### src/rtl/axi_wr_ctrl_d.sv
// ---------------------------------------------------------------------------
// axi_wr_ctrl_d
// Write-back controller that turns one D-cache victim line (cached) or one
// uncached store word into a single AXI write transaction: an AW beat, a
// burst of W beats, then the B response.
//
// Ports
//   clk, rst              : clock, synchronous active-high reset
//   wr_req/wr_rdy         : request handshake (accepted only while idle)
//   wr_addr, wr_data,
//   wr_uncache, wr_wstrb  : request payload, latched on acceptance
//   wr_done               : one-cycle pulse when the B response is taken
//   aw*, w*, b*           : AXI write address / data / response channels
// ---------------------------------------------------------------------------
module axi_wr_ctrl_d #(
    parameter int         LINE_WORDS = 16,
    parameter logic [1:0] BURST_TYPE = 2'b01
) (
    input  logic                     clk,
    input  logic                     rst,
    // request side
    input  logic                     wr_req,
    input  logic [31:0]              wr_addr,
    input  logic [32*LINE_WORDS-1:0] wr_data,
    input  logic                     wr_uncache,
    input  logic [3:0]               wr_wstrb,
    output logic                     wr_rdy,
    output logic                     wr_done,
    // AW channel
    output logic [31:0]              awaddr,
    output logic [7:0]               awlen,
    output logic [2:0]               awsize,
    output logic [1:0]               awburst,
    output logic                     awvalid,
    input  logic                     awready,
    // W channel
    output logic [31:0]              wdata,
    output logic [3:0]               wstrb,
    output logic                     wlast,
    output logic                     wvalid,
    input  logic                     wready,
    // B channel
    input  logic [1:0]               bresp,
    input  logic                     bvalid,
    output logic                     bready
);

    localparam int         CW        = $clog2(LINE_WORDS);
    localparam logic [CW-1:0] LAST_BEAT = CW'(LINE_WORDS - 1);

    typedef enum logic [1:0] {
        IDLE = 2'd0,
        AW   = 2'd1,
        W    = 2'd2,
        B    = 2'd3
    } state_e;

    state_e                        state_q, state_d;
    logic [31:0]                   addr_q, addr_d;
    logic [LINE_WORDS-1:0][31:0]   data_q, data_d;
    logic [3:0]                    strb_q, strb_d;
    // last beat index of the burst: LAST_BEAT for a line, 0 for an uncached word
    logic [CW-1:0]                 len_q, len_d;
    logic [CW-1:0]                 cnt_q, cnt_d;

    logic                          bresp_unused;
    assign bresp_unused = ^bresp;

    always_ff @(posedge clk) begin
        if (rst) begin
            state_q <= IDLE;
            addr_q  <= '0;
            data_q  <= '0;
            strb_q  <= '0;
            len_q   <= '0;
            cnt_q   <= '0;
        end else begin
            state_q <= state_d;
            addr_q  <= addr_d;
            data_q  <= data_d;
            strb_q  <= strb_d;
            len_q   <= len_d;
            cnt_q   <= cnt_d;
        end
    end

    // Channel payloads come straight from the latched request so they stay
    // stable for the whole stall window and read zero after reset.
    assign awaddr  = addr_q;
    assign awlen   = 8'(len_q);
    assign awsize  = 3'b010;
    assign awburst = BURST_TYPE;
    assign wdata   = data_q[cnt_q];
    assign wstrb   = strb_q;

    always_comb begin
        state_d = state_q;
        addr_d  = addr_q;
        data_d  = data_q;
        strb_d  = strb_q;
        len_d   = len_q;
        cnt_d   = cnt_q;
        wr_rdy  = 1'b0;
        wr_done = 1'b0;
        awvalid = 1'b0;
        wvalid  = 1'b0;
        wlast   = 1'b0;
        bready  = 1'b0;

        case (state_q)
            IDLE: begin
                wr_rdy = 1'b1;
                if (wr_req) begin
                    data_d  = wr_data;
                    cnt_d   = '0;
                    state_d = AW;
                    if (wr_uncache) begin
                        addr_d = wr_addr;
                        strb_d = wr_wstrb;
                        len_d  = '0;
                    end else begin
                        addr_d = {wr_addr[31:6], 6'b0};
                        strb_d = 4'hF;
                        len_d  = LAST_BEAT;
                    end
                end
            end
            AW: begin
                awvalid = 1'b1;
                if (awready) state_d = W;
            end
            W: begin
                wvalid = 1'b1;
                wlast  = (cnt_q == len_q);
                if (wready) begin
                    // hold the counter on the final beat so it never wraps
                    if (wlast) state_d = B;
                    else       cnt_d   = cnt_q + 1'b1;
                end
            end
            B: begin
                bready = 1'b1;
                if (bvalid) begin
                    wr_done = 1'b1;
                    state_d = IDLE;
                end
            end
            default: state_d = IDLE;
        endcase
    end

endmodule

### config.mk
export PLATFORM = ihp-sg13g2
export DESIGN_NAME = axi_wr_ctrl_d
export DESIGN_NICKNAME = d
export VERILOG_FILES = /design/src/rtl/axi_wr_ctrl_d.sv
export SDC_FILE = /design/constraint.sdc
export NUM_CORES = 1
export LEC_CHECK = 0
export BUFFER_PORTS_ARGS = -buffer_cell sg13g2_buf_4
export CAP_MARGIN = 20
export CORE_ASPECT_RATIO = 1.2
export CORE_MARGIN = 30
export CORE_UTILIZATION = 51
export CTS_CLUSTER_DIAMETER = 40
export DETAILED_ROUTE_END_ITERATION = 6
export PLACE_DENSITY = 0.87
export SYNTH_ARGS = -nofsm -noshare
export SYNTH_HDL_FRONTEND = slang
export SYNTH_SLANG_ARGS = --single-unit
### constraint.sdc
create_clock -name clk -period 1.1 [get_ports clk]
set_input_delay 0.22 -clock clk [delete_from_list [all_inputs] [get_ports clk]]
set_output_delay 0.22 -clock clk [all_outputs]
set_load 0.005 [all_outputs]
# --- Word-level counts from Yosys, hierarchy flattened ---
# Index checks and enable logic that the tools add are counted.
# W data, S select, Z words.
word_totals:
  ff_bits: 558
  input_bits: 557
  out_inout_bits: 87
  elab_cells: 60
classes:
  n_lt_le_gt_ge: 1
  reduce_logical: 5
  add_sub_neg: 1
  eq_ne: 10
  n_mux: 22
ops:
  columns: ["cell", "count"]
  rows:
  - ["$bmux W32 S4", 1]
  - ["$mux W32", 1]
  - ["$mux W4", 5]
  - ["$ne A2 B2 Y1 const B", 6]
  - ["$mux W2", 5]
  - ["$pmux W2 S4", 1]
  - ["$pmux W4 S2", 1]
  - ["$mux W1", 7]
  - ["$mux W6", 1]
  - ["$lt A4 B5 Y1 const B", 1]
  - ["$reduce_and A5 Y1", 1]
  - ["$add A4 B1 Y4 const B", 1]
  - ["$eq A2 B2 Y1 const B", 2]
  - ["$eq A4 B4 Y1", 1]
  - ["$reduce_and A4 Y1", 1]
  - ["$eq A2 B1 Y1 const B", 1]
  - ["$logic_not A2 Y1", 1]
  - ["$reduce_and A2 Y1", 1]
  - ["$reduce_bool A2 Y1", 1]

# --- Depth between registers and ports, before layout ---
# Gate-level depths: netlist (run 1).
logic_depth:
  ltp_word: 4
  depth_mapped: 7
  mapped_depth_nobuf: 4

# --- Worst setup path after synthesis (run 1) ---
# Ideal clock, no wire load.
synth_path:
  path_type: "register -> output"
  from: "register cnt_q[0]"
  to: "output port wdata[10]"
  required_time_ns: 0.880
  path_buffers: 3
  path_slack_ns: 0.045
  stages_incl_launch_ff: 7
  arrival_ns: 0.835
  path_cell_list: "dfrbpq_1 -> buf_8 -> buf_8 -> buf_8 -> mux4_1 -> a22oi_1 -> nand2_1"
synth_via:
  elab_chain_cells: 2
synth_lines:
  columns: ["item", "line_no", "source"]
  rows:
  - ["start, declared", "64", "logic [CW-1:0] cnt_q, cnt_d;"]
  - ["start signal, assigned", "83", "cnt_q <= cnt_d;"]
  - ["$bmux W32 S4", "93", "assign wdata = data_q[cnt_q];"]
  - ["$mux W32 (not written as such)", "93", null]
  - ["end, declared", "37", "output logic [31:0] wdata,"]
# Every way passes these cells. The select of a mux whose other input is x is not followed.

# --- Worst setup path after layout (run 1) ---
layout_path:
  from: "register cnt_q[0]"
  to: "output port wlast"
layout_via:
  elab_chain_cells: 2
layout_lines:
  columns: ["item", "line_no", "source"]
  rows:
  - ["$eq A4 B4 Y1", "134", "wlast = (cnt_q == len_q);"]
  - ["$mux W1", "110", "case (state_q)"]
  - ["end, declared", "39", "output logic wlast,"]
# Every way passes these cells.

==> impl_metrics.tcl, run 1 <==
set metrics [dict create \
    status "finished, violations left" \
    violations "max-fanout violations, negative setup slack" \
    synth_cells 2731 \
    ys_warn_count 1 \
    track_usage_pct 16.3 \
    crit_arrival_ns 1.69 \
    reg2reg_depth 11 \
    multi_input_area_um2 24800 \
    synth.area.top_cells "dfrbpq_1, a21oi_2, nand2_2" \
    die_width_um 364 \
    hold_depth 3 \
    cts_tree "done" \
    synth_cell_types 29 \
    finalSetupViolations 596 \
    clkTransAtPathRegs_ns 0.03 \
    drt-vias-per-instance 6.76 \
    dr_wl_metal4_um 34400 \
    fin_skew_ns 0.0202 \
    drt_iter0_drc 3972 \
    end_kind "primary output" \
    portBuffers 632 \
    cts.sinks 555 \
    syn_area_per_cell_um2 20.7 \
    final_cells 4938 \
    required_ns 0.88 \
    fin_crit_ns 1.91 \
    rrSetupSlack_ns -0.63 \
    maxSlewViolCount 0 \
    crit_path_start_kind "flop" \
    grt_setup_unrepaired "true" \
    syn_to_final_growth_pct 65.2 \
    min_to "data_q[493]" \
    gp_congestion 0.614 \
    cts_buffers 121 \
    grt_pass1_vias 29900 \
    wl_metal3_um 84500 \
    grt_max_degree 17 \
    dp_cells 4199 \
    synth_common_cells "nand2_1, dfrbpq_1, nand2_2" \
    criticalPathCategory "flop to primary output" \
    p_leak_nw 2380 \
    overflow 0 \
    rows 96 \
    fillers 2730 \
    finalHoldViolations 0 \
    syn-cell-area_um2 56400 \
    hold_slack_ns 0.0516 \
    reg2reg_from "cnt_q[0]" \
    start_util_pct 51.3 \
    dpl_worst_slack_ns -1.50 \
    fmax_ghz 0.524 \
    synth_most_common_cell "nand2_1" \
    wl_metal2_um 114000 \
    setup_ws_ns -0.809 \
    clock_latency_ns 0.36 \
    dp.final_hpwl_um 130000 \
    slew_headroom_pct 86.2 \
    drv_fanout 1 \
    core-area_um2 110000 \
    antenna_violating_nets_post_route 0 \
    worst_pin_slew_ns 0.346 \
    ios 644 \
    highest-signal-layer "Metal5" \
    detail_route.first_pass.iterations 5 \
    die_h_um 424 \
    finalPower_mw 70.3 \
    wl_um 235000 \
    worstPathMaxFanout 8 \
    cts.path.max_buffers 3 \
    maxCapViolCount 0 \
    power.density_nw_per_um2 754 \
    ys_seq_elements 555 \
    taps 0 \
    grt_antenna_before_repair 1 \
    synthFlopType "dfrbpq_1" \
    hold_start "wr_data[493]" \
    grt_first_pass_wirelength_um 274000 \
    wl_per_cell_um 47.5 \
    vias 33400 \
    seq_area_frac_synth_pct 48.2 \
    setup_tns_ns -111.83 \
    hp-class "primary input to flop" \
    vdd.ir_drop.worst_uv 13900 \
    min_period_over_period_pct 174 \
    yosysTopAreaCellShare_pct 48.2 \
    synth.largest_area_cell "dfrbpq_1" \
    layout.nets 5409 \
    drcViolationCount 0 \
    cts_root_buf "buf_16" \
    die_area_um2 154000 \
    reg2reg_to "state_q[0]" \
    htree_levels 4 \
    register_area_um2 27200 \
    drive_gt1_share_pct 51.7 \
]
kinds of logic (layout without fill, tap and decap cells):
logic type,after synthesis,count (layout),synth area share [%]
simple gates,1169,1169,18.4
mux,128,128,8.65
buf+inv,255,1898,9.59
flops,555,555,48.2
other cells,2,566,0.0257
compound gates,622,622,15.1
what timing repair did:
| item | CTS | global route |
|---|---|---|
| hold buffers | 345 | 65 |
| setup endpoints to repair | 579 | 596 |
| resized for setup | 285 | 474 |
| setup buffers | 42 | 101 |
| pin swaps | 102 | 317 |
| endpoints found under the hold margin | 345 | 65 |
layer usage:
layer,track usage [%],vias to the layer above
Metal3,22.0,3092
Metal2,42.3,16600
Metal1,-,13700
Metal5,0.128,-
Metal4,3.30,78
cell type report:
cell class	count	share of cell area (%)
repair buffers	1687	32.2
flip-flops and latches	555	29.2
multi-input cells	1919	26.6
clock buffers	153	7.17
tie cells	564	4.39
clock inverters	54	0.428
inverters	4	0.0234
diodes	2	0.0117
worst max-delay path by stage:
stage	start	end	slack [ns]	depth (start not counted)
2_1_floorplan	cnt_q[0]	wdata[10]	0.04	6
3_3_place_gp	cnt_q[0]	wdata[15]	-0.44	7
3_5_place_dp	wr_req	data_q[389]	-1.50	11
4_1_cts	cnt_q[0]	wdata[15]	-0.76	7
5_1_grt	cnt_q[0]	wdata[30]	-0.93	10
6_report	cnt_q[0]	wlast	-0.81	11
state kept, by name (all words and copies together), names as in the netlist:
register	count
wstrb	4
awaddr	32
cnt_q	4
len_q	1
state_q	2
data_q	512
critical path, stage by stage, from the launching register on:
cell and delay [ns]:
dfrbpq_2 0.21, buf_8 0.09, buf_16 0.09, buf_16 0.08
buf_16 0.07, buf_16 0.07, buf_16 0.07, nor4_2 0.18
a22oi_1 0.14, buf_1 0.11, nor2b_1 0.09, buf_4 0.12
layout by cell type (no fill, tap or decap), types with 22 or more instances in the layout:
master / netlist / final
dfrbpq_1: 555 / 551
buf_4: 12 / 641
mux4_1: 128 / 128
a22oi_1: 66 / 66
inv_2: 0 / 25
buf_1: 73 / 176
inv_1: 4 / 22
buf_16: 58 / 306
tiehi: 1 / 557
dlygate4sd3_1: 0 / 410
a21oi_2: 500 / 529
nand2_1: 616 / 396
buf_2: 34 / 119
buf_8: 74 / 188
nand2_2: 501 / 721
metrics by stage:
step / cell area, um2 / utilization (%)
detailed placement: 71800 / 65.3
global route: 93200 / 84.8
global placement: 71700 / 65.2
finish: 93200 / 84.8
CTS: 87000 / 79.1
floorplan: 60500 / -
where the power goes:
| group | total, mW | internal, mW | switching (mW) |
|---|---|---|---|
| combinational | 11.7 | 6.39 | 5.27 |
| clock | 28.6 | 19.6 | 9.00 |
| sequential | 30.0 | 29.2 | 0.841 |
Power figures use the tool's default switching activity.
==> inputs of run 2 (changes only) <==
--- a/config.mk
+++ b/config.mk
@@ -6,12 +6,13 @@
 export NUM_CORES = 1
 export LEC_CHECK = 0
+export ABC_AREA = 1
 export BUFFER_PORTS_ARGS = -buffer_cell sg13g2_buf_4
 export CAP_MARGIN = 20
 export CORE_ASPECT_RATIO = 1.2
 export CORE_MARGIN = 30
-export CORE_UTILIZATION = 51
+export CORE_UTILIZATION = 59
 export CTS_CLUSTER_DIAMETER = 40
 export DETAILED_ROUTE_END_ITERATION = 6
-export PLACE_DENSITY = 0.87
+export PLACE_DENSITY = 0.95
 export SYNTH_ARGS = -nofsm -noshare
 export SYNTH_HDL_FRONTEND = slang
==> constraint.sdc (replaced) <==
create_clock -name clk -period 2.3 [get_ports clk]
set_input_delay 0.23 -clock clk [delete_from_list [all_inputs] [get_ports clk]]
set_output_delay 0.23 -clock clk [all_outputs]
set_load 0.005 [all_outputs]
==> impl_metrics.tcl, run 2 <==
set metrics [dict create \
    switching_power_mw 7.49 \
    grt_pass1_vias 29300 \
    p_int_mw 26.0 \
    end_kind "primary output" \
    synth_most_common_cell "a21oi_1" \
    regMostFlops "data_q" \
    synthFlopType "dfrbpq_1" \
    final_cell_mix "a21oi_1, buf_4, inv_1, tiehi, dfrbpq_1" \
    grt_first_pass_wirelength_um 256000 \
    fin_skew_ns 0.0236 \
    vias 31300 \
    drt-vias-per-instance 6.76 \
    maxSlewViolCount 0 \
    die_h_um 377 \
    grt_antenna_before_repair 1 \
    reg2reg_to "data_q[394]" \
    drcViolationCount 0 \
    hold_start "wr_wstrb[0]" \
    clkTransAtPathRegs_ns 0.03 \
    criticalPathCategory "flop to primary output" \
    syn_to_final_growth_pct 41.4 \
    hp-class "primary input to flop" \
    yosysTopAreaCellShare_pct 55.1 \
    rrSetupSlack_ns 0.40 \
    die_width_um 324 \
    dp.final_hpwl_um 124000 \
    maxCapViolCount 0 \
    p_leak_nw 1590 \
    die_area_um2 122000 \
    portBuffers 632 \
    reg2reg_depth 9 \
    cts_root_buf "buf_16" \
    syn-cell-area_um2 49300 \
    grt_max_degree 17 \
    hold_depth 3 \
    worstPathMaxFanout 8 \
    worst_pin_slew_ns 0.379 \
    status "finished, violations left" \
    ys_seq_elements 555 \
    required_ns 2.07 \
    cts.sinks 555 \
    place_area_um2 62100 \
    finalPower_mw 33.5 \
    slew_headroom_pct 84.9 \
    clock_latency_ns 0.36 \
    cts_tree "done" \
    p_comb_share_pct 13.3 \
    track_usage_pct 19.0 \
    power.density_nw_per_um2 481 \
    gp_congestion 0.644 \
    crit_arrival_ns 1.97 \
    cts_buffers 116 \
    core-area_um2 82700 \
    synth_cell_types 27 \
    synth_cells 3069 \
    multi_input_area_um2 15500 \
    drive_gt1_share_pct 19.5 \
    seq_area_frac_synth_pct 55.1 \
    switching_share_pct 22.4 \
    antennaDiodeCount 0 \
    rows 83 \
    reg2reg_from "state_q[0]" \
    largest_reg_flops 512 \
    fin_area_um2 69700 \
    violations "max-fanout violations" \
    fmax_ghz 0.454 \
    fillers 2216 \
    fin_crit_ns 2.20 \
    final_common_cell "a21oi_1" \
    layout.nets 5104 \
    htree_levels 4 \
    antenna_violating_nets_post_route 0 \
    finalSetupViolations 0 \
    synth.largest_area_cell "dfrbpq_1" \
    grt_setup_unrepaired "true" \
    clkPwrFrac_pct 40.5 \
    wl_um 185000 \
    min_to "wstrb[0]" \
    ios 644 \
    wl_per_cell_um 40.0 \
    start_util_pct 59.6 \
    drv_fanout 1 \
    utilization_pct 84.3 \
    synth.area.top_cells "dfrbpq_1, a21oi_1, o21ai_1" \
    min_period_over_period_pct 95.7 \
    synth_common_cells "a21oi_1, dfrbpq_1, inv_1" \
    register_area_um2 27200 \
    hold_slack_ns 0.0618 \
    detail_route.first_pass.iterations 5 \
    crit_path_start_kind "flop" \
    p_seq_share_pct 46.2 \
    finalHoldViolations 0 \
    overflow 0 \
    cts.path.max_buffers 3 \
    taps 0 \
    ys_warn_count 1 \
    vdd.ir_drop.worst_uv 9370 \
    syn_area_per_cell_um2 16.1 \
    drt_iter0_drc 3843 \
]
==> run 2: changes by cell type after synthesis, moves of 58 or more <==
| cell | previous run | this run |
|---|---|---|
| a21oi_1 | 50 | 649 |
| a21oi_2 | 500 | 2 |
| a22oi_1 | 66 | 214 |
| buf_16 | 58 | 0 |
| buf_4 | 12 | 131 |
| inv_1 | 4 | 549 |
| mux4_1 | 128 | 0 |
| nand2_1 | 616 | 90 |
| nand2_2 | 501 | 9 |
| nand3_1 | 7 | 84 |
| o21ai_1 | 0 | 545 |
==> run 2: worst max-delay path by stage <==
stage               slack, ns         to      from  cells after the start
finish                    0.1  wdata[19]  cnt_q[1]                     11
global route            -0.02   wdata[3]  cnt_q[1]                     11
detailed placement       0.36  wdata[10]  cnt_q[0]                      9
CTS                    -0.007   wdata[9]  cnt_q[0]                      9
global placement         0.38   wdata[7]  cnt_q[0]                      9
floorplan                1.20  wdata[16]  cnt_q[1]                     11
==> run 2: repair_timing <==
action / CTS / global route
endpoints found under the setup margin: 15 / 30
gates resized for setup: 5 / 36
hold endpoints to repair: 23 / 3
setup buffers: 1 / 0
hold buffers: 23 / 3
pin swaps: 2 / 7
==> run 2: logic make-up after synthesis <==
logic type / Yosys count / share of synthesized area (%)
compound gates: 1412 / 26.8
buf+inv: 833 / 13.5
flops: 555 / 55.1
other cells: 2 / 0.0294
simple gates: 267 / 4.49
==> run 2: layout make-up <==
| class | count | area share (%) |
|---|---|---|
| clock buffers | 160 | 9.75 |
| clock inverters | 40 | 0.461 |
| flip-flops and latches | 555 | 39.0 |
| inverters | 554 | 4.35 |
| multi-input cells | 1679 | 22.2 |
| repair buffers | 1077 | 18.4 |
| tie cells | 564 | 5.87 |
==> run 2: worst max-delay path, stage by stage, from the launching register on <==
cell and delay, ns:
dfrbpq_1 0.25, inv_2 0.08, nor2_1 0.10, buf_2 0.18, buf_4 0.18, buf_4 0.16, buf_1 0.17, a22oi_1 0.11
a21oi_1 0.15, nor2_1 0.06, nand2_1 0.05, buf_4 0.13
==> run 2: metrics by stage <==
stage	instances	TNS, ns	setup slack [ns]
CTS	4626	-0.00747	-0.00747
global route	4629	-0.0603	-0.0186
finish	4629	0	0.0991
floorplan	3631	0	1.20
detailed placement	4402	0	0.360
global placement	4402	0	0.375
==> run 2: power by group through the flow <==
stage | logic [mW] | clock network, mW | registers, mW
final | 4.46 | 13.6 | 15.5
after global routing | 4.73 | 13.8 | 15.5
after detailed placement | 3.88 | 0 | 15.5
after floorplan | 2.49 | 0 | 15.3
after global placement | 3.69 | 0 | 15.4
after CTS | 4.19 | 13.4 | 15.4
==> run 2: metal layers <==
metal / share of wire, % / GRT usage [%] / up-vias / routed length [um]
Metal1: - / - / 13300 / -
Metal2: 42 / 44.6 / 14700 / 78200
Metal3: 43 / 29.0 / 3138 / 79800
Metal4: 14 / 4.05 / 174 / 25600
Metal5: 0.80 / 0.178 / - / 1480
==> inputs of run 3 (changes only) <==
BUFFER_PORTS_ARGS = not set   (was -buffer_cell sg13g2_buf_4)
CORE_UTILIZATION = 67   (was 59)
DONT_BUFFER_PORTS = 1   (was not set)
PLACE_DENSITY = 0.87   (was 0.95)
==> impl_metrics.tcl, run 3 (synthesis gave the netlist of run 2 again) <==
set metrics [dict create \
    die_width_um 308 \
    largest_reg_flops 512 \
    reg2reg_depth 8 \
    reg2reg_from "state_q[0]" \
    die_area_um2 110000 \
    start_util_pct 67.7 \
    gp_congestion 0.648 \
    cts_tree "done" \
    regMostFlops "data_q" \
    worstPathMaxFanout 8 \
    criticalPathCategory "flop to primary output" \
    cts_root_buf "buf_16" \
    antennaDiodeCount 0 \
    fin_crit_ns 2.13 \
    utilization_pct 82.9 \
    crit_path_start_kind "flop" \
    htree_levels 4 \
    cts.path.max_buffers 3 \
    drcViolationCount 0 \
    vdd.ir_drop.worst_uv 6730 \
    fin_skew_ns 0.00730 \
    taps 0 \
    multi_input_area_um2 15500 \
    place_area_um2 53000 \
    ios 644 \
    grt_antenna_before_repair 0 \
    finalPower_mw 30.9 \
    register_area_um2 27200 \
    cts_buffers 113 \
    portBuffers 0 \
    clock_latency_ns 0.33 \
    fin_area_um2 60400 \
    clkTransAtPathRegs_ns 0.03 \
    reg2reg_to "data_q[309]" \
    drt_iter0_drc 2933 \
    wl_per_cell_um 39.2 \
    min_period_over_period_pct 92.7 \
    p_leak_nw 1340 \
    antenna_violating_nets_post_route 0 \
    vias 27700 \
    hold_depth 2 \
    power.density_nw_per_um2 512 \
    crit_arrival_ns 1.90 \
    hold_slack_ns 0.0445 \
    min_to "data_q[507]" \
    setup_tns_ns 0 \
    rrSetupSlack_ns 0.39 \
    drt-vias-per-instance 6.89 \
    dp.final_hpwl_um 114000 \
    core-area_um2 72900 \
    hp-class "primary input to flop" \
    finalSetupViolations 0 \
    die_h_um 357 \
    wl_metal2_um 67000 \
    required_ns 2.07 \
    finalHoldViolations 0 \
    detail_route.first_pass.iterations 5 \
    grt_first_pass_wirelength_um 219000 \
    fmax_ghz 0.469 \
    drv_fanout 1 \
    worst_pin_slew_ns 0.421 \
    rows 78 \
    overflow 0 \
    end_kind "primary output" \
    highest-signal-layer "Metal5" \
    track_usage_pct 18.0 \
    status "finished, violations left" \
    cts.sinks 555 \
    maxSlewViolCount 0 \
    wl_um 157000 \
    hold_start "wr_data[507]" \
    fillers 2181 \
    drive_gt1_share_pct 6.47 \
    grt_pass1_vias 25700 \
    wl_metal3_um 73200 \
    dr_wl_metal4_um 15800 \
    layout.nets 4508 \
    final_common_cell "a21oi_1" \
    grt_max_degree 17 \
    syn_to_final_growth_pct 22.5 \
    maxCapViolCount 0 \
    violations "max-fanout violations" \
    slew_headroom_pct 83.2 \
    grt_setup_unrepaired "false" \
    final_cell_mix "a21oi_1, inv_1, tiehi, dfrbpq_1, o21ai_1" \
]
[run 3: changes by cell type in the layout (fill, tap and decap cells not counted), moves of 4 or more]
| cell | delta |
|---|---|
| buf_4 | -625 |
| dlygate4sd3_1 | +37 |
| buf_16 | -18 |
| buf_2 | -6 |
| inv_4 | -6 |
| inv_2 | +5 |
| nor2_1 | -4 |
| nor2_2 | +4 |
[run 3: cell type report]
class,count,area share (%)
sequential,555,45.0
multi-input combinational,1679,25.6
clock buffer,139,9.79
clock inverter,42,0.508
tie,564,6.78
inverter,554,5.02
timing repair buffer,484,7.25
[run 3: stage by stage]
step                      worst slack (ns)  instances
after floorplan                       1.20       3631
after global placement               0.259       3769
after detailed placement             0.225       3769
after CTS                       -0.0000595       4011
after global routing                0.0115       4017
final                                0.168       4017
[run 3: worst max-delay path by stage]
stage / startpoint / endpoint / slack (ns)
final: cnt_q[1] / wdata[15] / 0.17
after CTS: cnt_q[0] / wdata[15] / -0.00006
after floorplan: cnt_q[1] / wdata[16] / 1.20
after global routing: cnt_q[1] / wdata[9] / 0.01
after global placement: cnt_q[0] / wdata[15] / 0.26
after detailed placement: cnt_q[0] / wdata[15] / 0.22
[run 3: worst max-delay path: stages (launching register included)]
cell and delay [ns]:
dfrbpq_1 0.24, nor2_2 0.16, buf_1 0.23, buf_2 0.19, a22oi_1 0.10, nand3_1 0.11, nand3_1 0.34, nand2_1 0.09
buf_2 0.11
[run 3: power by group]
part	internal (mW)	switching, mW
clock network	8.29	3.63
logic	1.07	2.51
registers	14.9	0.592
total	24.2	6.73
[run 3: layer usage]
layer	vias up	global-route usage [%]
Metal5	-	0.232
Metal1	12100	-
Metal2	13100	41.2
Metal3	2387	29.8
Metal4	123	2.02
[run 3: what timing repair did]
item                                    in CTS  in global routing
gates cloned                                 0                  0
hold endpoints to repair                    65                  3
endpoints found under the setup margin      10                 18
pin swaps                                    2                  4
hold buffers                                60                  3
setup buffers                                1                  2
gates resized for setup                      6                 19
